The PDK used here is IHP SG13G2 with a modified .lib file: the timing, capacitance and power values were changed, while the .lef, .gds and wire RC files are unchanged. All results below are for the modified .lib, and differ from what the original PDK gives.

## src/rtl/hazard_forward_ctrl_pkg.sv

```systemverilog
// Shared constants and types for the hazard/forwarding controller.
// Forward-select encodings match the EX operand mux input order.
package hazard_forward_ctrl_pkg;

    localparam int RA_W_DEF  = 5;
    localparam int CNT_W_DEF = 16;

    localparam logic [1:0] FWD_NONE  = 2'b00;
    localparam logic [1:0] FWD_EXMEM = 2'b01;
    localparam logic [1:0] FWD_MEMWB = 2'b10;

    typedef enum logic {
        ST_IDLE  = 1'b0,
        ST_STALL = 1'b1
    } stall_state_e;

endpackage

```

## src/rtl/hazard_forward_ctrl_if.sv

```systemverilog
// Pipeline-side bundle of the hazard/forwarding controller.
// The slave modport is the controller; the master modport is the pipeline.
interface hazard_forward_ctrl_if #(
    parameter int RA_W  = 5,
    parameter int CNT_W = 16
);
    logic [RA_W-1:0]  ifid_rs1;
    logic [RA_W-1:0]  ifid_rs2;
    logic             ifid_use1;
    logic             ifid_use2;
    logic [RA_W-1:0]  idex_rs1;
    logic [RA_W-1:0]  idex_rs2;
    logic [RA_W-1:0]  idex_rd;
    logic             idex_regwrite;
    logic             idex_memread;
    logic [RA_W-1:0]  exmem_rd;
    logic             exmem_regwrite;
    logic [RA_W-1:0]  memwb_rd;
    logic             memwb_regwrite;
    logic             branch_taken;
    logic [1:0]       forward_a;
    logic [1:0]       forward_b;
    logic             pc_write;
    logic             ifid_write;
    logic             idex_bubble;
    logic             ifid_flush;
    logic [CNT_W-1:0] stall_cnt;

    modport master (
        output ifid_rs1, ifid_rs2, ifid_use1, ifid_use2,
        output idex_rs1, idex_rs2, idex_rd, idex_regwrite, idex_memread,
        output exmem_rd, exmem_regwrite, memwb_rd, memwb_regwrite, branch_taken,
        input  forward_a, forward_b, pc_write, ifid_write, idex_bubble, ifid_flush, stall_cnt
    );

    modport slave (
        input  ifid_rs1, ifid_rs2, ifid_use1, ifid_use2,
        input  idex_rs1, idex_rs2, idex_rd, idex_regwrite, idex_memread,
        input  exmem_rd, exmem_regwrite, memwb_rd, memwb_regwrite, branch_taken,
        output forward_a, forward_b, pc_write, ifid_write, idex_bubble, ifid_flush, stall_cnt
    );

endinterface

```

## src/rtl/hazard_forward_ctrl_fwd_select.sv

```systemverilog
// Forward-select for one EX operand: EX/MEM result beats MEM/WB result,
// and register 0 never forwards since it is hard-wired zero.
module hazard_forward_ctrl_fwd_select
    import hazard_forward_ctrl_pkg::*;
#(
    parameter int RA_W = RA_W_DEF
) (
    input  logic [RA_W-1:0] i_rs,
    input  logic [RA_W-1:0] i_exmem_rd,
    input  logic            i_exmem_wr,
    input  logic [RA_W-1:0] i_memwb_rd,
    input  logic            i_memwb_wr,
    output logic [1:0]      o_sel
);

    logic w_ex_hit;
    logic w_wb_hit;

    assign w_ex_hit = i_exmem_wr && (i_exmem_rd != '0) && (i_exmem_rd == i_rs);
    assign w_wb_hit = i_memwb_wr && (i_memwb_rd != '0) && (i_memwb_rd == i_rs);

    always_comb begin
        o_sel = FWD_NONE;
        if (w_ex_hit)
            o_sel = FWD_EXMEM;
        else if (w_wb_hit)
            o_sel = FWD_MEMWB;
    end

endmodule

```

## src/rtl/hazard_forward_ctrl.sv

```systemverilog
// EX operand forwarding, load-use stall sequencing and branch flush control.
// state    | meaning
// ST_IDLE  | pipeline flowing; a load-use hazard here is stall cycle 1
// ST_STALL | stall cycles 2..LOAD_STALL; r_cnt = stall cycles still to go
module hazard_forward_ctrl
    import hazard_forward_ctrl_pkg::*;
#(
    parameter int RA_W       = RA_W_DEF,
    parameter int LOAD_STALL = 1,
    parameter int CNT_W      = CNT_W_DEF
) (
    input  logic                 clk,
    input  logic                 rst_n,
    hazard_forward_ctrl_if.slave bus
);

    localparam logic [3:0] STALL_RELOAD = 4'(LOAD_STALL - 1);

    stall_state_e     r_state;
    logic [3:0]       r_cnt;
    logic [CNT_W-1:0] r_stall_cnt;
    logic [1:0]       w_fwd_a;
    logic [1:0]       w_fwd_b;
    logic             w_lu;
    logic             w_hold;

    hazard_forward_ctrl_fwd_select #(.RA_W(RA_W)) u_fwd_a (
        .i_rs       (bus.idex_rs1),
        .i_exmem_rd (bus.exmem_rd),
        .i_exmem_wr (bus.exmem_regwrite),
        .i_memwb_rd (bus.memwb_rd),
        .i_memwb_wr (bus.memwb_regwrite),
        .o_sel      (w_fwd_a)
    );

    hazard_forward_ctrl_fwd_select #(.RA_W(RA_W)) u_fwd_b (
        .i_rs       (bus.idex_rs2),
        .i_exmem_rd (bus.exmem_rd),
        .i_exmem_wr (bus.exmem_regwrite),
        .i_memwb_rd (bus.memwb_rd),
        .i_memwb_wr (bus.memwb_regwrite),
        .o_sel      (w_fwd_b)
    );

    assign w_lu = bus.idex_memread && bus.idex_regwrite && (bus.idex_rd != '0) &&
                  ((bus.ifid_use1 && (bus.ifid_rs1 == bus.idex_rd)) ||
                   (bus.ifid_use2 && (bus.ifid_rs2 == bus.idex_rd)));

    // A taken branch squashes the dependent instruction, so it overrides any stall.
    assign w_hold = !bus.branch_taken && ((r_state == ST_STALL) || w_lu);

    always_ff @(posedge clk or negedge rst_n) begin
        if (!rst_n) begin
            r_state <= ST_IDLE;
            r_cnt   <= '0;
        end else begin
            case (r_state)
                ST_IDLE: begin
                    if (!bus.branch_taken && w_lu && (LOAD_STALL > 1)) begin
                        r_state <= ST_STALL;
                        r_cnt   <= STALL_RELOAD;
                    end
                end
                ST_STALL: begin
                    if (bus.branch_taken || (r_cnt == 4'd1)) begin
                        r_state <= ST_IDLE;
                        r_cnt   <= '0;
                    end else begin
                        r_cnt <= r_cnt - 4'd1;
                    end
                end
                default: begin
                    r_state <= ST_IDLE;
                    r_cnt   <= '0;
                end
            endcase
        end
    end

    always_ff @(posedge clk or negedge rst_n) begin
        if (!rst_n)
            r_stall_cnt <= '0;
        else if (w_hold && (r_stall_cnt != '1))
            r_stall_cnt <= r_stall_cnt + CNT_W'(1);
    end

    // Outputs sit at their reset values for as long as rst_n is held low.
    assign bus.forward_a   = rst_n ? w_fwd_a : FWD_NONE;
    assign bus.forward_b   = rst_n ? w_fwd_b : FWD_NONE;
    assign bus.pc_write    = !rst_n || !w_hold;
    assign bus.ifid_write  = !rst_n || !w_hold;
    assign bus.idex_bubble = rst_n && (w_hold || bus.branch_taken);
    assign bus.ifid_flush  = rst_n && bus.branch_taken;
    assign bus.stall_cnt   = r_stall_cnt;

endmodule

```

## src/flat_wrapper.sv

```systemverilog
// flat-port wrapper written by rule: the top's interface ports become plain ports
module hazard_forward_ctrl_flat import hazard_forward_ctrl_pkg::*;
#(
    parameter int RA_W       = RA_W_DEF,
    parameter int LOAD_STALL = 1,
    parameter int CNT_W      = CNT_W_DEF
)
  (clk, rst_n, bus_ifid_rs1, bus_ifid_rs2, bus_ifid_use1, bus_ifid_use2, bus_idex_rs1, bus_idex_rs2, bus_idex_rd, bus_idex_regwrite, bus_idex_memread, bus_exmem_rd, bus_exmem_regwrite, bus_memwb_rd, bus_memwb_regwrite, bus_branch_taken, bus_forward_a, bus_forward_b, bus_pc_write, bus_ifid_write, bus_idex_bubble, bus_ifid_flush, bus_stall_cnt);
  hazard_forward_ctrl_if #(.RA_W(RA_W), .CNT_W(CNT_W)) bus_i ();
  input  logic clk;
  input  logic rst_n;
  input wire logic [$bits(bus_i.ifid_rs1)-1:0] bus_ifid_rs1;
  input wire logic [$bits(bus_i.ifid_rs2)-1:0] bus_ifid_rs2;
  input wire logic [$bits(bus_i.ifid_use1)-1:0] bus_ifid_use1;
  input wire logic [$bits(bus_i.ifid_use2)-1:0] bus_ifid_use2;
  input wire logic [$bits(bus_i.idex_rs1)-1:0] bus_idex_rs1;
  input wire logic [$bits(bus_i.idex_rs2)-1:0] bus_idex_rs2;
  input wire logic [$bits(bus_i.idex_rd)-1:0] bus_idex_rd;
  input wire logic [$bits(bus_i.idex_regwrite)-1:0] bus_idex_regwrite;
  input wire logic [$bits(bus_i.idex_memread)-1:0] bus_idex_memread;
  input wire logic [$bits(bus_i.exmem_rd)-1:0] bus_exmem_rd;
  input wire logic [$bits(bus_i.exmem_regwrite)-1:0] bus_exmem_regwrite;
  input wire logic [$bits(bus_i.memwb_rd)-1:0] bus_memwb_rd;
  input wire logic [$bits(bus_i.memwb_regwrite)-1:0] bus_memwb_regwrite;
  input wire logic [$bits(bus_i.branch_taken)-1:0] bus_branch_taken;
  output wire logic [$bits(bus_i.forward_a)-1:0] bus_forward_a;
  output wire logic [$bits(bus_i.forward_b)-1:0] bus_forward_b;
  output wire logic [$bits(bus_i.pc_write)-1:0] bus_pc_write;
  output wire logic [$bits(bus_i.ifid_write)-1:0] bus_ifid_write;
  output wire logic [$bits(bus_i.idex_bubble)-1:0] bus_idex_bubble;
  output wire logic [$bits(bus_i.ifid_flush)-1:0] bus_ifid_flush;
  output wire logic [$bits(bus_i.stall_cnt)-1:0] bus_stall_cnt;
  assign bus_i.ifid_rs1 = bus_ifid_rs1;
  assign bus_i.ifid_rs2 = bus_ifid_rs2;
  assign bus_i.ifid_use1 = bus_ifid_use1;
  assign bus_i.ifid_use2 = bus_ifid_use2;
  assign bus_i.idex_rs1 = bus_idex_rs1;
  assign bus_i.idex_rs2 = bus_idex_rs2;
  assign bus_i.idex_rd = bus_idex_rd;
  assign bus_i.idex_regwrite = bus_idex_regwrite;
  assign bus_i.idex_memread = bus_idex_memread;
  assign bus_i.exmem_rd = bus_exmem_rd;
  assign bus_i.exmem_regwrite = bus_exmem_regwrite;
  assign bus_i.memwb_rd = bus_memwb_rd;
  assign bus_i.memwb_regwrite = bus_memwb_regwrite;
  assign bus_i.branch_taken = bus_branch_taken;
  assign bus_forward_a = bus_i.forward_a;
  assign bus_forward_b = bus_i.forward_b;
  assign bus_pc_write = bus_i.pc_write;
  assign bus_ifid_write = bus_i.ifid_write;
  assign bus_idex_bubble = bus_i.idex_bubble;
  assign bus_ifid_flush = bus_i.ifid_flush;
  assign bus_stall_cnt = bus_i.stall_cnt;
  hazard_forward_ctrl #(.RA_W(RA_W), .LOAD_STALL(LOAD_STALL), .CNT_W(CNT_W)) u_core (.clk(clk), .rst_n(rst_n), .bus(bus_i));
endmodule
```

## config.mk

```make
export PLATFORM = ihp-sg13g2
export DESIGN_NAME = hazard_forward_ctrl_flat
export DESIGN_NICKNAME = d
export VERILOG_FILES = /design/src/rtl/hazard_forward_ctrl_pkg.sv /design/src/rtl/hazard_forward_ctrl_if.sv /design/src/rtl/hazard_forward_ctrl_fwd_select.sv /design/src/rtl/hazard_forward_ctrl.sv /design/src/flat_wrapper.sv
export SDC_FILE = /design/constraint.sdc
export NUM_CORES = 1
export LEC_CHECK = 0
export BUFFER_PORTS_ARGS = -buffer_cell sg13g2_buf_2
export CORE_MARGIN = 20
export CORE_UTILIZATION = 54
export DETAILED_ROUTE_END_ITERATION = 8
export LIB_FILES = /design/modified/sg13g2_stdcell_typ_1p20V_25C.lib
export PLACE_DENSITY_LB_ADDON = 0.08
export SLEW_MARGIN = 10
export SYNTH_ARGS = -nofsm -noshare
export SYNTH_HDL_FRONTEND = slang
export SYNTH_SLANG_ARGS = --single-unit
```

## constraint.sdc

```tcl
create_clock -name clk -period 2.37 [get_ports clk]
set_clock_uncertainty 0.1 [all_clocks]
set_input_delay 0.1185 -clock clk [delete_from_list [all_inputs] [get_ports clk]]
set_output_delay 0.1185 -clock clk [all_outputs]
set_load 0.05 [all_outputs]
```

## ihp-sg13g2_excerpts/config.mk

```make
# Excerpt of ihp-sg13g2/config.mk
# A value set with ?= is a default, which the design's own settings replace.
export DONT_USE_CELLS += \
sg13g2_lgcp_1 \
sg13g2_sighold \
sg13g2_slgcp_1 \
sg13g2_dfrbp_2
export IO_PLACER_V ?= Metal2
export IO_PLACER_H ?= Metal3
export CORE_MARGIN ?= 17.5
export PLACE_DENSITY ?= 0.65
export MIN_ROUTING_LAYER    ?= Metal2
export MAX_ROUTING_LAYER    ?= Metal5
```

## ihp-sg13g2_excerpts/tech.lef

```lef
# Excerpt of ihp-sg13g2/lef/sg13g2_tech.lef
LAYER Metal1
  TYPE ROUTING ;
  DIRECTION HORIZONTAL ;
  PITCH 0.42 ;
  WIDTH 0.16 ;
END Metal1
LAYER Metal2
  TYPE ROUTING ;
  DIRECTION VERTICAL ;
  PITCH 0.48 ;
  WIDTH 0.20 ;
END Metal2
LAYER Metal3
  TYPE ROUTING ;
  DIRECTION HORIZONTAL ;
  PITCH 0.42 ;
  WIDTH 0.20 ;
END Metal3
LAYER Metal4
  TYPE ROUTING ;
  DIRECTION VERTICAL ;
  PITCH 0.48 ;
  WIDTH 0.20 ;
END Metal4
LAYER Metal5
  TYPE ROUTING ;
  DIRECTION HORIZONTAL ;
  PITCH 0.42 ;
  WIDTH 0.20 ;
END Metal5
# Excerpt of ihp-sg13g2/lef/sg13g2_stdcell.lef
SITE CoreSite
  CLASS CORE ;
  SIZE 0.48 BY 3.78 ;
END CoreSite
```

## ihp-sg13g2_excerpts/setRC.tcl

```tcl
# Excerpt of ihp-sg13g2/setRC.tcl
# Resistance in kohm and capacitance in pF, per um of wire. Final timing uses extracted values instead.
set_layer_rc -layer Metal2 -resistance 2.53519E-03 -capacitance 1.69121E-04
set_layer_rc -layer Metal3 -resistance 1.54329E-03 -capacitance 1.82832E-04
set_layer_rc -layer Metal4 -resistance 6.31424E-04 -capacitance 1.66454E-04
set_layer_rc -layer Metal5 -resistance 6.84051E-04 -capacitance 8.57431E-05
set_wire_rc -signal -resistance 2.07259E-03 -capacitance 1.73072E-04
set_wire_rc -clock -resistance 2.48603E-03 -capacitance 1.44812E-04
```

## ihp-sg13g2_excerpts/modified/cells.lib

```liberty
/* Modified .lib (not the original IHP SG13G2 values) */
/* Excerpt of the modified library that the flow read. Cells: for some kinds of gate, the type with
   the most total area after synthesis of the first run. Some cells of the worst setup path after
   synthesis of the first run are included. Delay tables are given for some arcs of that path, cut
   to the rows and columns near its slews and loads. Where several tables fit an arc's edges, the
   slowest sets its delay; tables that set no delay on this path are left out. Further tables are
   examples, with their first few index points only. Everything else is left out. */
/* /design/modified/sg13g2_stdcell_typ_1p20V_25C.lib (modified) */
library (sg13g2_stdcell_typ_1p20V_25C) {
  delay_model : table_lookup;
  capacitive_load_unit (1,pf);
  leakage_power_unit : "1pW";
  time_unit : "1ns";
  voltage_unit : "1V";
  nom_voltage : 1.2;
  power_lut_template (POWER_7x7ds1) {
    variable_1 : input_transition_time;
    variable_2 : total_output_net_capacitance;
  }
  lu_table_template (TIMING_DELAY_7x7ds1) {
    variable_1 : input_net_transition;
    variable_2 : total_output_net_capacitance;
  }
  power_lut_template (passive_POWER_7x1ds1) {
    variable_1 : input_transition_time;
  }
  cell (sg13g2_a21oi_1) {
    area : 9.072;
    cell_leakage_power : 85.8578;
    pin (Y) {
      direction : "output";
      function : "!((A1*A2)+B1)";
    }
    pin (A1) {
      direction : "input";
      capacitance : 0.00195905;
    }
    pin (A2) {
      direction : "input";
      capacitance : 0.00198217;
    }
    pin (B1) {
      direction : "input";
      capacitance : 0.00187089;
    }
  }
  cell (sg13g2_a22oi_1) {
    area : 10.8486;
    pin (Y) {
      direction : "output";
      function : "!((A1*A2)+(B1*B2))";
      timing () {
        related_pin : "A1";
        timing_sense : negative_unate;
        timing_type : combinational;
        when : "(A2 * B1)";
        cell_fall (TIMING_DELAY_7x7ds1) {
          index_1 ("0.0186, 0.0966");
          index_2 ("0.001, 0.0234");
          values ( \
            "0.0387053, 0.121513", \
            "0.066195, 0.158087" \
          );
        }
      }
    }
    pin (A1) {
      direction : "input";
      capacitance : 0.00201735;
    }
    pin (A2) {
      direction : "input";
      capacitance : 0.0020122;
    }
    pin (B1) {
      direction : "input";
      capacitance : 0.00197462;
    }
    pin (B2) {
      direction : "input";
      capacitance : 0.00196;
    }
  }
  cell (sg13g2_and2_1) {
    area : 9.072;
    cell_leakage_power : 93.5748;
    pin (X) {
      direction : "output";
      function : "(A*B)";
      timing () {
        related_pin : "A";
        timing_sense : positive_unate;
        timing_type : combinational;
        cell_rise (TIMING_DELAY_7x7ds1) {
          index_1 ("0.0186, 0.0966");
          index_2 ("0.001, 0.0234");
          values ( \
            "0.0696124, 0.141836", \
            "0.103412, 0.176657" \
          );
        }
      }
    }
    pin (A) {
      direction : "input";
      capacitance : 0.00216118;
    }
    pin (B) {
      direction : "input";
      capacitance : 0.0021557;
    }
  }
  cell (sg13g2_buf_1) {
    area : 7.2576;
    pin (X) {
      direction : "output";
      function : "A";
      timing () {
        related_pin : "A";
        timing_sense : positive_unate;
        timing_type : combinational;
        cell_fall (TIMING_DELAY_7x7ds1) {
          index_1 ("0.174, 0.3294");
          index_2 ("0.039, 0.0648");
          values ( \
            "0.236241, 0.304777", \
            "0.273167, 0.341779" \
          );
        }
      }
    }
    pin (A) {
      direction : "input";
      capacitance : 0.00158437;
    }
  }
  cell (sg13g2_buf_16) {
    area : 45.36;
    cell_leakage_power : 637.279;
    pin (X) {
      direction : "output";
      function : "A";
    }
    pin (A) {
      direction : "input";
      capacitance : 0.0119349;
    }
  }
  cell (sg13g2_dfrbpq_1) {
    area : 48.9888;
    cell_leakage_power : 296.099;
    pin (Q) {
      direction : "output";
      function : "IQ";
      timing () {
        related_pin : "CLK";
        timing_sense : non_unate;
        timing_type : rising_edge;
        cell_rise (TIMING_DELAY_7x7ds1) {
          index_1 ("0.0186, 0.0966, 0.174");
          index_2 ("0.001, 0.0234, 0.039");
          values ( \
            "0.12036, 0.170598, 0.203951", \
            "0.14929, 0.199971, 0.233413", \
            "0.169055, 0.219643, 0.253077" \
          );
        }
      }
    }
    pin (CLK) {
      direction : "input";
      capacitance : 0.00227114;
      internal_power () {
        rise_power (passive_POWER_7x1ds1) {
          index_1 ("0.0186, 0.0966");
          values ( \
            "0.0159074, 0.0153511" \
          );
        }
      }
    }
    pin (D) {
      direction : "input";
      capacitance : 0.00116409;
    }
    pin (RESET_B) {
      direction : "input";
      capacitance : 0.00417106;
    }
    ff (IQ,IQN) {
      clear : "RESET_B'";
      clocked_on : "CLK";
      next_state : "D";
    }
  }
  cell (sg13g2_inv_1) {
    area : 5.4432;
    cell_leakage_power : 53.5527;
    pin (Y) {
      direction : "output";
      function : "!(A)";
      timing () {
        related_pin : "A";
        timing_sense : negative_unate;
        timing_type : combinational;
        cell_rise (TIMING_DELAY_7x7ds1) {
          index_1 ("0.0186, 0.0966");
          index_2 ("0.001, 0.0234, 0.039");
          values ( \
            "0.0183026, 0.0755582, 0.114042", \
            "0.0354517, 0.113367, 0.153384" \
          );
        }
      }
    }
    pin (A) {
      direction : "input";
      capacitance : 0.00246601;
    }
  }
  cell (sg13g2_mux2_1) {
    area : 18.144;
    cell_leakage_power : 179.827;
    pin (X) {
      direction : "output";
      function : "(!S*A0)+(S*A1)";
      timing () {
        related_pin : "A0";
        timing_sense : positive_unate;
        timing_type : combinational;
        cell_rise (TIMING_DELAY_7x7ds1) {
          index_1 ("0.0186, 0.0966, 0.174");
          index_2 ("0.001, 0.0234");
          values ( \
            "0.0544337, 0.103091", \
            "0.0789026, 0.127789", \
            "0.0955535, 0.145055" \
          );
        }
      }
    }
    pin (A0) {
      direction : "input";
      capacitance : 0.00236347;
    }
    pin (A1) {
      direction : "input";
      capacitance : 0.00245192;
    }
    pin (S) {
      direction : "input";
      capacitance : 0.00429276;
    }
  }
  cell (sg13g2_nand3_1) {
    area : 9.072;
    pin (Y) {
      direction : "output";
      function : "!(A*B*C)";
      timing () {
        related_pin : "C";
        timing_sense : negative_unate;
        timing_type : combinational;
        cell_fall (TIMING_DELAY_7x7ds1) {
          index_1 ("0.0186, 0.0966");
          index_2 ("0.0234, 0.039, 0.0648, 0.108");
          values ( \
            "0.14246, 0.211228, 0.325055, 0.515275", \
            "0.165585, 0.234721, 0.348635, 0.539123" \
          );
        }
      }
    }
    pin (A) {
      direction : "input";
      capacitance : 0.00239021;
    }
    pin (B) {
      direction : "input";
      capacitance : 0.00249788;
    }
    pin (C) {
      direction : "input";
      capacitance : 0.00247271;
    }
  }
  cell (sg13g2_nand4_1) {
    area : 10.8864;
    cell_leakage_power : 40.2916;
    pin (Y) {
      direction : "output";
      function : "!(A*B*C*D)";
      internal_power () {
        related_pin : "D";
        rise_power (POWER_7x7ds1) {
          index_1 ("0.0186, 0.0966");
          index_2 ("0.001, 0.0234, 0.039");
          values ( \
            "0.00490506, 0.00482627, 0.00482066", \
            "0.00448013, 0.00465143, 0.00454426" \
          );
        }
      }
    }
    pin (A) {
      direction : "input";
      capacitance : 0.00238295;
    }
    pin (B) {
      direction : "input";
      capacitance : 0.00249858;
    }
    pin (C) {
      direction : "input";
      capacitance : 0.00251413;
    }
    pin (D) {
      direction : "input";
      capacitance : 0.00248945;
    }
  }
  cell (sg13g2_nor4_1) {
    area : 10.8864;
    cell_leakage_power : 43.8952;
    pin (Y) {
      direction : "output";
      function : "!(A+B+C+D)";
    }
    pin (A) {
      direction : "input";
      capacitance : 0.00212059;
    }
    pin (B) {
      direction : "input";
      capacitance : 0.00213213;
    }
    pin (C) {
      direction : "input";
      capacitance : 0.00211035;
    }
    pin (D) {
      direction : "input";
      capacitance : 0.00201114;
    }
  }
  cell (sg13g2_nor4_2) {
    area : 21.7728;
    pin (Y) {
      direction : "output";
      function : "!(A+B+C+D)";
      timing () {
        related_pin : "A";
        timing_sense : negative_unate;
        timing_type : combinational;
        cell_rise (TIMING_DELAY_7x7ds1) {
          index_1 ("0.0186, 0.0966, 0.174");
          index_2 ("0.001, 0.0468, 0.078");
          values ( \
            "0.0934114, 0.324336, 0.479215", \
            "0.114794, 0.346181, 0.501616", \
            "0.128784, 0.362589, 0.518201" \
          );
        }
      }
    }
    pin (A) {
      direction : "input";
      capacitance : 0.0040888;
    }
    pin (B) {
      direction : "input";
      capacitance : 0.00405918;
    }
    pin (C) {
      direction : "input";
      capacitance : 0.00402716;
    }
    pin (D) {
      direction : "input";
      capacitance : 0.00392912;
    }
  }
  cell (sg13g2_o21ai_1) {
    area : 9.072;
    cell_leakage_power : 98.7792;
    pin (Y) {
      direction : "output";
      function : "!((A1+A2)*B1)";
      timing () {
        related_pin : "A1";
        timing_sense : negative_unate;
        timing_type : combinational;
        cell_rise (TIMING_DELAY_7x7ds1) {
          index_1 ("0.0186, 0.0966");
          index_2 ("0.001, 0.0234");
          values ( \
            "0.0441154, 0.147594", \
            "0.0629299, 0.168981" \
          );
        }
      }
    }
    pin (A1) {
      direction : "input";
      capacitance : 0.00219151;
    }
    pin (A2) {
      direction : "input";
      capacitance : 0.00217139;
    }
    pin (B1) {
      direction : "input";
      capacitance : 0.00208626;
    }
  }
  cell (sg13g2_or4_1) {
    area : 14.5152;
    cell_leakage_power : 70.7421;
    pin (X) {
      direction : "output";
      function : "(A+B+C+D)";
      timing () {
        related_pin : "A";
        timing_sense : positive_unate;
        timing_type : combinational;
        cell_rise (TIMING_DELAY_7x7ds1) {
          index_1 ("0.0186, 0.0966, 0.174");
          index_2 ("0.001, 0.0234, 0.039");
          values ( \
            "0.059444, 0.120728, 0.159611", \
            "0.0973544, 0.158504, 0.1974", \
            "0.123551, 0.185787, 0.224542" \
          );
        }
      }
    }
    pin (A) {
      direction : "input";
      capacitance : 0.0020444;
    }
    pin (B) {
      direction : "input";
      capacitance : 0.00197275;
    }
    pin (C) {
      direction : "input";
      capacitance : 0.00194687;
    }
    pin (D) {
      direction : "input";
      capacitance : 0.00188201;
    }
  }
  cell (sg13g2_xnor2_1) {
    area : 14.5152;
    cell_leakage_power : 93.4882;
    pin (Y) {
      direction : "output";
      function : "!(A^B)";
      internal_power () {
        related_pin : "B";
        rise_power (POWER_7x7ds1) {
          index_1 ("0.0186, 0.0966, 0.174");
          index_2 ("0.001, 0.0234");
          values ( \
            "0.0150343, 0.0149718", \
            "0.014397, 0.014695", \
            "0.0144076, 0.0147213" \
          );
        }
      }
    }
    pin (A) {
      direction : "input";
      capacitance : 0.00449743;
    }
    pin (B) {
      direction : "input";
      capacitance : 0.00407065;
    }
  }
  cell (sg13g2_xor2_1) {
    area : 14.5152;
    pin (X) {
      direction : "output";
      function : "(A^B)";
      timing () {
        related_pin : "A";
        timing_sense : positive_unate;
        timing_type : combinational;
        when : "!B";
        cell_fall (TIMING_DELAY_7x7ds1) {
          index_1 ("0.0186, 0.0966");
          index_2 ("0.001, 0.0234, 0.039");
          values ( \
            "0.0859038, 0.146206, 0.180912", \
            "0.11425, 0.175546, 0.210425" \
          );
        }
      }
    }
    pin (A) {
      direction : "input";
      capacitance : 0.00459622;
    }
    pin (B) {
      direction : "input";
      capacitance : 0.00410849;
    }
  }
}
```

(results with the modified .lib)
# Use of the excerpt's cells after synthesis of the first run
# synth_cells_by_type
cell	count	area_um2
dfrbpq_1	21	1028.8
xnor2_1	23	333.8
xor2_1	20	290.3
nand4_1	12	130.6
nand3_1	11	99.8
o21ai_1	10	90.7
nor4_1	7	76.2
and2_1	8	72.6
buf_16	1	45.4
nor4_2	2	43.5
mux2_1	2	36.3
inv_1	6	32.7
or4_1	2	29.0
a21oi_1	2	18.1
a22oi_1	1	10.8
buf_1	1	7.3
types not in the excerpt (11)	28	281.2
all cells	157	2627.2

# Slew, load and delay along the worst setup path after synthesis of the first run
# OpenSTA, ideal clock, no wires.
# synth_path_start
path_type	input-to-output
input_arrival_ns	0.1185
# synth_path_arcs
cell	pins	edges	in_slew_ns	fanout	load_cap_pF	cell_delay_ns
xor2_1	A -> X	fall -> fall	0.0000	1	0.0041	0.0876
nor4_2	A -> Y	fall -> rise	0.0422	1	0.0020	0.1049
a22oi_1	A1 -> Y	rise -> fall	0.0688	1	0.0021	0.0609
o21ai_1	A1 -> Y	fall -> rise	0.0418	1	0.0061	0.0734
buf_8	A -> X	rise -> rise	0.0645	8	0.0303	0.1067
buf_16	A -> X	rise -> rise	0.0363	10	0.0252	0.0825
nand3_1	C -> Y	rise -> fall	0.0251	2	0.0516	0.2686
buf_1	A -> X	fall -> fall	0.3208	1	0.0500	0.3004
# synth_capture
arrival_ns	1.2035
required_time_ns	2.1515
setup_slack_ns	0.9480

(results with the modified .lib)
==> flow_summary.ini, run 1 <==
[synthesis]
seq_area_frac_synth_pct = 39.2
ys_types = 27
synth.avg_cell_area_um2 = 16.7
synth_warnings = 1
synth_top_area_cell = dfrbpq_1
synth_area_mm2 = 0.00263
synth-seq-cells = 21
netlist.area_leader.share_pct = 39.2
synth_nets = 201
netlist_instances = 157
synthTopCellsByArea = dfrbpq_1 39%, xnor2_1 13%, xor2_1 11%

[sta]
fin_tns_setup_ns = 0
fmax_ghz = 0.629
final-hold-violation-count = 0
worstMarginPinSlew_ns = 0.189
fin_crit_sh_pct = 67.1
finalSetupViolations = 0
slew_violations = 0
layout_min_cycle_time_ns = 1.59
rsz0062_at_grt = false
slew-limit-headroom_pct = 92.5
drv_fanout = 0

[clock_tree]
cts_num_sinks = 21
cts_inserted_buffers = 5
cts_tree = done
clock_path_buffers = 2
htree_levels = 2
cts_resized = 0
clk_pin_slew_ns = 0.06
clk_latency_ns = 0.23
root_buffer = buf_2

[cells_and_area]
num-fill-cells = 207
design_area_mm2 = 0.00327
diodes = 0
syn2layout_area_growth_pct = 24.7
fin_nets = 279
drive_above_1_share_pct = 31.4

[critical_path]
start_kind = primary input
reg2reg_from = u_core.bus.stall_cnt[6]
crit_start = rst_n
crit_required_ns = 2.15
crit_type = primary input to primary output
cp_max_fo = 7
worstPathArrival_ns = 1.37
cp-end-kind = primary output

[pwr]
switching_share_pct = 12.9
clkPwrFrac_pct = 15.3
power_density_mw_per_mm2 = 304
power.leakage_nw = 58.4
vdd_ir_drop_max_v = 0.00333
power_switching_mw = 0.129
power.internal_mw = 0.868
power_frac_seq_pct = 69.6
p_comb_share_pct = 15.1

[global_route]
antenna_found_initial = 0
grt_max_degree = 9
grt_pass1_wl_mm = 9.39
grtUsageTotal_pct = 7.12
grt-ovfl-total = 0
first_global_vias = 1422

[route]
drt-vias-per-instance = 5.90
first_pass_iters = 4
vias = 1393
drtAntennaViolNets = 0
wl_per_cell_um = 25.8
wirelength_mm = 6.09
drt_iter0_drc = 73
drcViolationCount = 0

[die]
fp.dieH_um = 110
start_util_pct = 59.2
die_area_mm2 = 0.0120
core.rowCount = 17
num_tap_cells = 0
core-area_mm2 = 0.00444
boundaryPins = 68
chipWidth_um = 110

[status]
status = complete, no violations

[worst_hold_path]
min-delay-start = bus_idex_memread
hold_path.class = primary input to register

[flow_run]
drv_cap = 0

[placed_design]
dp_hpwl_mm = 5.03
port_buffers = 67
placed_cell_area_mm2 = 0.00318
place.gp.congestion = 0.617
[synth_stat cells]
cell type	count
a21o_1	1
a21oi_1	2
a22oi_1	1
and2_1	8
and3_1	3
and4_1	1
buf_1	1
buf_16	1
buf_4	2
buf_8	1
dfrbpq_1	21
inv_1	6
mux2_1	2
nand2_1	8
nand2b_1	3
nand3_1	11
nand3b_1	1
nand4_1	12
nor2_1	4
nor2b_1	1
nor3_1	3
nor4_1	7
nor4_2	2
o21ai_1	10
or4_1	2
xnor2_1	23
xor2_1	20
[repair_timing]
item                      CTS  global route
setup buffers               0             0
hold endpoints to repair    3             0
hold buffers                2             0
[sequential cells by signal, indices dropped and copies added (netlist names)]
signal / count
u_core.bus.stall_cnt: 16
u_core.r_cnt: 4
u_core.r_state: 1
[cell usage in the layout, fill, tap and decap left out, types with 2 or more instances in the layout]
cell,synthesis,routed
nand2b_1,3,3
nor3_1,3,3
nor4_2,2,2
nand2_1,8,8
nand3_1,11,11
a21oi_1,2,2
xor2_1,20,20
and3_1,3,3
dlygate4sd3_1,0,2
nor4_1,7,7
buf_2,0,72
buf_1,1,7
dfrbpq_1,21,21
xnor2_1,23,23
mux2_1,2,2
nand4_1,12,12
or4_1,2,2
o21ai_1,10,10
and2_1,8,8
nor2_1,4,4
inv_1,6,9
[per-stage QoR]
stage          power (mW)  util, %  hold slack [ns]  setup slack [ns]  instances
4_1_cts              1.00     73.7           0.0787             0.738        236
5_1_grt              1.02     73.7           0.0771             0.685        236
3_5_place_dp        0.854     71.6            0.110             0.995        226
3_3_place_gp        0.849     71.6            0.102              1.05        226
2_1_floorplan       0.782        -           0.0733             0.948        157
6_report            0.997     73.7           0.0905             0.780        236
[layout make-up]
class	count	area (um^2)	area share, %
inverter	6	32.7	0.997
sequential	21	1030	31.4
timing repair buffer	76	691	21.1
clock inverter	3	16.3	0.499
multi-input combinational	125	1460	44.6
clock buffer	5	45.4	1.39
[worst paths after layout]
check                                          end  slack, ns  depth (start not counted)
setup / recovery                    bus_ifid_flush       0.78                          6
hold / removal             u_core.bus.stall_cnt[3]       0.09                          5
setup reg to reg           u_core.bus.stall_cnt[6]       1.16                          6
hold reg to reg                    u_core.r_cnt[3]       0.13                          2
max in group asynchronous  u_core.bus.stall_cnt[2]       1.04                          5
min in group asynchronous          u_core.r_cnt[2]       0.40                          2
[kinds of logic (layout without fill, tap and decap cells)]
| family | after synthesis | count (layout) | synth area share [%] |
|---|---|---|---|
| AND/OR/NAND/NOR | 66 | 66 | 25.4 |
| multiplexers | 2 | 2 | 1.38 |
| flip-flops | 21 | 21 | 39.2 |
| buffers and inverters | 11 | 90 | 5.25 |
| AO/OA/AOI/OAI | 14 | 14 | 5.04 |
| XOR/XNOR | 43 | 43 | 23.8 |
[power by group through the flow]
| stage | registers [mW] | clock network (mW) | logic (mW) |
|---|---|---|---|
| 2_1_floorplan | 0.721 | 0 | 0.0609 |
| 3_3_place_gp | 0.707 | 0 | 0.142 |
| 3_5_place_dp | 0.707 | 0 | 0.147 |
| 4_1_cts | 0.693 | 0.157 | 0.151 |
| 5_1_grt | 0.693 | 0.171 | 0.157 |
| 6_report | 0.694 | 0.153 | 0.150 |
[per-layer routing]
layer | global-route usage [%] | wire [um]
Metal5 | 0 | 0
Metal4 | 0.118 | 205
Metal3 | 11.4 | 2800
Metal2 | 17.8 | 3090
[worst max-delay path: stages]
cell	delay (ns)
dlygate4sd3_1	0.41
buf_2	0.12
buf_1	0.19
buf_1	0.24
and2_1	0.14
buf_2	0.17
(Power assumes the default switching activity.)
==> run 2: changes to the inputs <==
--- a/config.mk
+++ b/config.mk
@@ -6,8 +6,9 @@
 export NUM_CORES = 1
 export LEC_CHECK = 0
 export BUFFER_PORTS_ARGS = -buffer_cell sg13g2_buf_2
+export CORE_ASPECT_RATIO = 1.4
 export CORE_MARGIN = 20
-export CORE_UTILIZATION = 54
+export CORE_UTILIZATION = 45
 export DETAILED_ROUTE_END_ITERATION = 8
 export LIB_FILES = /design/modified/sg13g2_stdcell_typ_1p20V_25C.lib
 export PLACE_DENSITY_LB_ADDON = 0.08
==> constraint.sdc (replaced) <==
create_clock -name clk -period 1.29 [get_ports clk]
set_clock_uncertainty 0.1 [all_clocks]
set_input_delay 0.0645 -clock clk [delete_from_list [all_inputs] [get_ports clk]]
set_output_delay 0.0645 -clock clk [all_outputs]
set_load 0.05 [all_outputs]
(results with the modified .lib)
==> run 2 against run 1 <==
  * Critical path depth shrank 1
  * Sequential cell count stayed put
  * Register-to-register slack worse by 0.97 ns
  * Worst setup slack got worse by 0.61 ns
  * Sequential share of layout area down 0.19 points
  * Global-route usage decreased by 0.71 points
==> flow_summary.ini, run 2 (same netlist as run 1, synthesis figures left out) <==
[status]
status = complete, no violations

[cells_and_area]
fin_nets = 279
design_area_mm2 = 0.00329
mostFrequentLayoutCell = buf_2
drive_above_1_share_pct = 31.8
diodes = 0
syn2layout_area_growth_pct = 25.4
largest_register_ff_count = 16
final_cell_mix = 68 x buf_2, 23 x xnor2_1, 21 x dfrbpq_1

[global_route]
grtUsageTotal_pct = 6.41
grt-ovfl-total = 0
first_global_vias = 1411
grt_pass1_wl_mm = 9.40
antenna_found_initial = 0
grt_max_degree = 9

[pwr]
clkPwrFrac_pct = 20.8
power_density_mw_per_mm2 = 596
switching_share_pct = 12.2
power.internal_mw = 1.72
p_total_mw = 1.96
power_switching_mw = 0.240
p_comb_share_pct = 13.8
vdd_ir_drop_max_v = 0.0105
power_frac_seq_pct = 65.4
power.leakage_nw = 105

[sta]
layout_min_cycle_time_ns = 1.12
worstMarginPinSlew_ns = 0.231
slew-limit-headroom_pct = 90.8
finalSetupViolations = 0
fin_tns_setup_ns = 0
drv_fanout = 0
fin_crit_sh_pct = 86.6
hold_ws_ns = 0.0361
final-hold-violation-count = 0
setup_slack_ns = 0.173
slew_violations = 0
fmax_ghz = 0.895
rsz0062_at_grt = false

[clock_tree]
cts_inserted_buffers = 5
htree_levels = 2
cts_resized = 0
root_buffer = buf_4
clock_path_buffers = 2
clk_pin_slew_ns = 0.05
cts_num_sinks = 21
cts_tree = done
clk_latency_ns = 0.22

[critical_path]
r2r_end = u_core.bus.stall_cnt[6]
crit_required_ns = 1.13
crit_type = primary input to primary output
reg2reg_from = u_core.bus.stall_cnt[10]
worstPathArrival_ns = 0.95
cp_max_fo = 7
rrSetupSlack_ns = 0.19
start_kind = primary input
cp-end-kind = primary output
reg2regPathDepth = 6

[worst_hold_path]
min-delay-start = bus_idex_memread
hold_depth = 5
min_to = u_core.bus.stall_cnt[15]
hold_path.class = primary input to register

[route]
wirelength_mm = 6.06
wl_per_cell_um = 25.7
metal2_length_mm = 3.26
drt-vias-per-instance = 5.74
drt_iter0_drc = 54
first_pass_iters = 4
vias = 1354
wl_metal3_mm = 2.75
top_layer_used = Metal4
drtAntennaViolNets = 0
drcViolationCount = 0
wl_metal4_um = 46

[placed_design]
placed_cell_area_mm2 = 0.00319
place.gp.congestion = 0.593
dp_hpwl_mm = 5.17
port_buffers = 67
dp_slack_ns = 0.110

[die]
num_tap_cells = 0
core-area_mm2 = 0.00559
start_util_pct = 47.0
core.rowCount = 23
die_area_mm2 = 0.0136
chipWidth_um = 105
fp.dieH_um = 130
boundaryPins = 68

[flow_run]
drv_cap = 0
-- run 2: cell count changes in the layout (fill, tap and decap cells not counted), sizes merged --
cell,delta
buf,+1
dlygate4sd3,-1
-- run 2: worst max path at each step --
| stage | startpoint | endpoint | cells past startpoint | slack [ns] |
|---|---|---|---|---|
| floorplan | bus_idex_rd[2] | bus_pc_write | 8 | 0.006 |
| global placement | bus_idex_rd[1] | u_core.bus.stall_cnt[6] | 8 | 0.12 |
| detailed placement | bus_idex_rd[1] | u_core.bus.stall_cnt[10] | 8 | 0.11 |
| CTS | bus_branch_taken | bus_ifid_write | 5 | 0.14 |
| global route | bus_branch_taken | bus_pc_write | 5 | 0.10 |
| finish | bus_branch_taken | bus_ifid_write | 5 | 0.17 |
-- run 2: metrics by stage --
step,utilization [%],instances
3_5_place_dp,57.0,227
4_1_cts,58.9,236
6_report,58.9,236
5_1_grt,58.9,236
3_3_place_gp,57.0,227
2_1_floorplan,-,157
-- run 2: critical path: stages --
cell           delay (ns)
dlygate4sd3_1        0.42
buf_2                0.13
inv_1                0.07
nand3_1              0.08
buf_2                0.19
-- run 2: metal layers --
layer   track usage [%]  vias to the layer above
Metal1                -                      725
Metal2             16.5                      614
Metal3             9.93                       15
Metal4                0                        0
Metal5                0                        -
-- run 2: repair_timing --
item	in CTS	in global routing
hold endpoints to repair	2	0
hold buffers	1	0
setup buffers	0	0
-- run 2: final cells by class --
cell class | instances | area, um^2
timing repair buffer | 76 | 684
clock buffer | 5 | 72.6
sequential | 21 | 1030
multi-input combinational | 125 | 1460
clock inverter | 3 | 16.3
fill | 315 | 2300
inverter | 6 | 32.7
-- run 2: power groups by stage --
stage | logic, mW | registers (mW) | clock network, mW
2_1_floorplan | 0.112 | 1.32 | 0
3_3_place_gp | 0.263 | 1.30 | 0
3_5_place_dp | 0.269 | 1.30 | 0
4_1_cts | 0.273 | 1.28 | 0.416
5_1_grt | 0.288 | 1.28 | 0.441
6_report | 0.272 | 1.28 | 0.408
==> run 3: changes to the inputs <==
--- a/config.mk
+++ b/config.mk
@@ -5,11 +5,10 @@
 export SDC_FILE = /design/constraint.sdc
 export NUM_CORES = 1
 export LEC_CHECK = 0
-export BUFFER_PORTS_ARGS = -buffer_cell sg13g2_buf_2
-export CORE_ASPECT_RATIO = 1.4
 export CORE_MARGIN = 20
-export CORE_UTILIZATION = 45
+export CORE_UTILIZATION = 55
 export DETAILED_ROUTE_END_ITERATION = 8
+export DONT_BUFFER_PORTS = 1
 export LIB_FILES = /design/modified/sg13g2_stdcell_typ_1p20V_25C.lib
 export PLACE_DENSITY_LB_ADDON = 0.08
 export SLEW_MARGIN = 10
==> constraint.sdc (replaced) <==
create_clock -name clk -period 1.29 [get_ports clk]
set_clock_uncertainty 0.1 [all_clocks]
set_input_delay 0.258 -clock clk [delete_from_list [all_inputs] [get_ports clk]]
set_output_delay 0.258 -clock clk [all_outputs]
set_load 0.05 [all_outputs]
(results with the modified .lib)
==> run 3 against run 2 <==
  * The flow now finishes with violations (max-fanout violations)
  * Critical path depth did not move
  * Worst hold slack improved by 0.020 ns
  * Wire length fell by 11%
  * Maximum frequency fell by 9.7%
  * Via count fell by 11%
  * Utilization rose by 5.1 points
  * Count of clock-buffer cells in the layout did not move
  * Total power fell by 12%
  * First-iteration DRC count rose by 26%
  * Sequential share of layout area rose by 5.2 points
  * Non-clock buffer count fell by 53
  * Cell area fell by 14%
  * Critical path type unchanged
==> flow_summary.ini, run 3 (same netlist as run 1, synthesis figures left out) <==
[clock_tree]
clk_latency_ns = 0.22
htree_levels = 2
cts_inserted_buffers = 5
root_buffer = buf_2
cts_tree = done
clk_pin_slew_ns = 0.07
cts_num_sinks = 21
clock_path_buffers = 2

[cells_and_area]
design_area_mm2 = 0.00282
drive_above_1_share_pct = 7.65
finalNonFillerCells = 183
syn2layout_area_growth_pct = 7.46
largest_register_ff_count = 16
utilization_pct = 64.0
diodes = 0
final_cell_mix = 23 x xnor2_1, 21 x dfrbpq_1, 20 x xor2_1
fin_nets = 226
mostFrequentLayoutCell = xnor2_1

[status]
status = finished with violations
violations = max-fanout violations

[critical_path]
crit_start = bus_exmem_rd[3]
crit_type = primary input to primary output
start_kind = primary input
cp-end-kind = primary output
reg2reg_from = u_core.bus.stall_cnt[6]
crit_required_ns = 0.93
cp_max_fo = 3
rrSetupSlack_ns = 0.11
worstPathArrival_ns = 0.88

[die]
die_area_mm2 = 0.0119
num_tap_cells = 0
core-area_mm2 = 0.00441
start_util_pct = 59.6
core.rowCount = 17
fp.dieH_um = 109
boundaryPins = 68
chipWidth_um = 109

[pwr]
clkPwrFrac_pct = 16.1
vdd_ir_drop_max_v = 0.00391
power_density_mw_per_mm2 = 612
power.internal_mw = 1.52
power.leakage_nw = 75.4
switching_share_pct = 12.0
power_frac_seq_pct = 73.7
power_switching_mw = 0.207
p_comb_share_pct = 10.1

[route]
drt-vias-per-instance = 6.59
vias = 1206
drt_iter0_drc = 68
wl_per_cell_um = 29.4
wirelength_mm = 5.38
first_pass_iters = 4
drtAntennaViolNets = 0
drcViolationCount = 0

[sta]
final-hold-violation-count = 0
slew_violations = 0
finalSetupViolations = 0
fin_crit_sh_pct = 95.9
worstMarginPinSlew_ns = 0.602
fin_tns_setup_ns = 0
slew-limit-headroom_pct = 76.0
fmax_ghz = 0.808
layout_min_cycle_time_ns = 1.24
hold_ws_ns = 0.0564
rsz0062_at_grt = true
drv_fanout = 1

[global_route]
grt-ovfl-total = 0
antenna_found_initial = 0
grt_pass1_wl_mm = 8.16
grt_max_degree = 28
first_global_vias = 1187
grtUsageTotal_pct = 6.24

[placed_design]
dp_cells = 173
dp_hpwl_mm = 4.43
port_buffers = 0
placed_cell_area_mm2 = 0.00270
place.gp.congestion = 0.664

[worst_hold_path]
min-delay-start = bus_branch_taken
hold_path.class = primary input to register

[flow_run]
drv_cap = 0
[run 3: power by group through the flow]
stage | registers (mW) | logic [mW] | clock network, mW
5_1_grt | 1.27 | 0.184 | 0.310
2_1_floorplan | 1.32 | 0.113 | 0
4_1_cts | 1.27 | 0.163 | 0.283
3_5_place_dp | 1.30 | 0.159 | 0
3_3_place_gp | 1.30 | 0.155 | 0
6_report | 1.27 | 0.175 | 0.279
[run 3: per-stage QoR]
step | setup slack, ns | total power, mW
final | 0.0526 | 1.73
after detailed placement | -0.0590 | 1.46
after global routing | -0.000650 | 1.77
after CTS | 0.0304 | 1.72
after global placement | -0.00170 | 1.45
after floorplan | -0.340 | 1.44
[run 3: critical path, stage by stage]
cell	delay, ns
or4_1	0.16
o21ai_1	0.08
nor4_1	0.07
nor4_2	0.11
buf_2	0.20
[run 3: area by class of cell]
class | count | area [um^2]
multi-input combinational | 125 | 1490
fill | 220 | 1590
clock buffer | 5 | 45.4
inverter | 6 | 38.1
clock inverter | 3 | 16.3
sequential | 21 | 1030
timing repair buffer | 23 | 205
[run 3: worst paths after layout]
path                                       endpoint  cells after the start
max                                bus_forward_b[1]                      5
min                                 u_core.r_cnt[2]                      3
max reg2reg                 u_core.bus.stall_cnt[9]                      6
min reg2reg                         u_core.r_cnt[0]                      1
max in group asynchronous  u_core.bus.stall_cnt[15]                      1
min in group asynchronous   u_core.bus.stall_cnt[9]                      1
[run 3: what timing repair did]
item / in CTS / in global routing
endpoints found under the hold margin: 1 / 21
setup buffers: 0 / 0
resized for setup: 1 / 4
pin swaps: 0 / 2
hold buffers: 1 / 1
endpoints found under the setup margin: 2 / 3
[run 3: per-layer routing]
metal / wire length, um / share of wire (%) / global-route usage, %
Metal5: 0 / 0 / 0
Metal4: 153 / 2.8 / 0
Metal3: 2610 / 48 / 10.4
Metal2: 2620 / 49 / 15.2
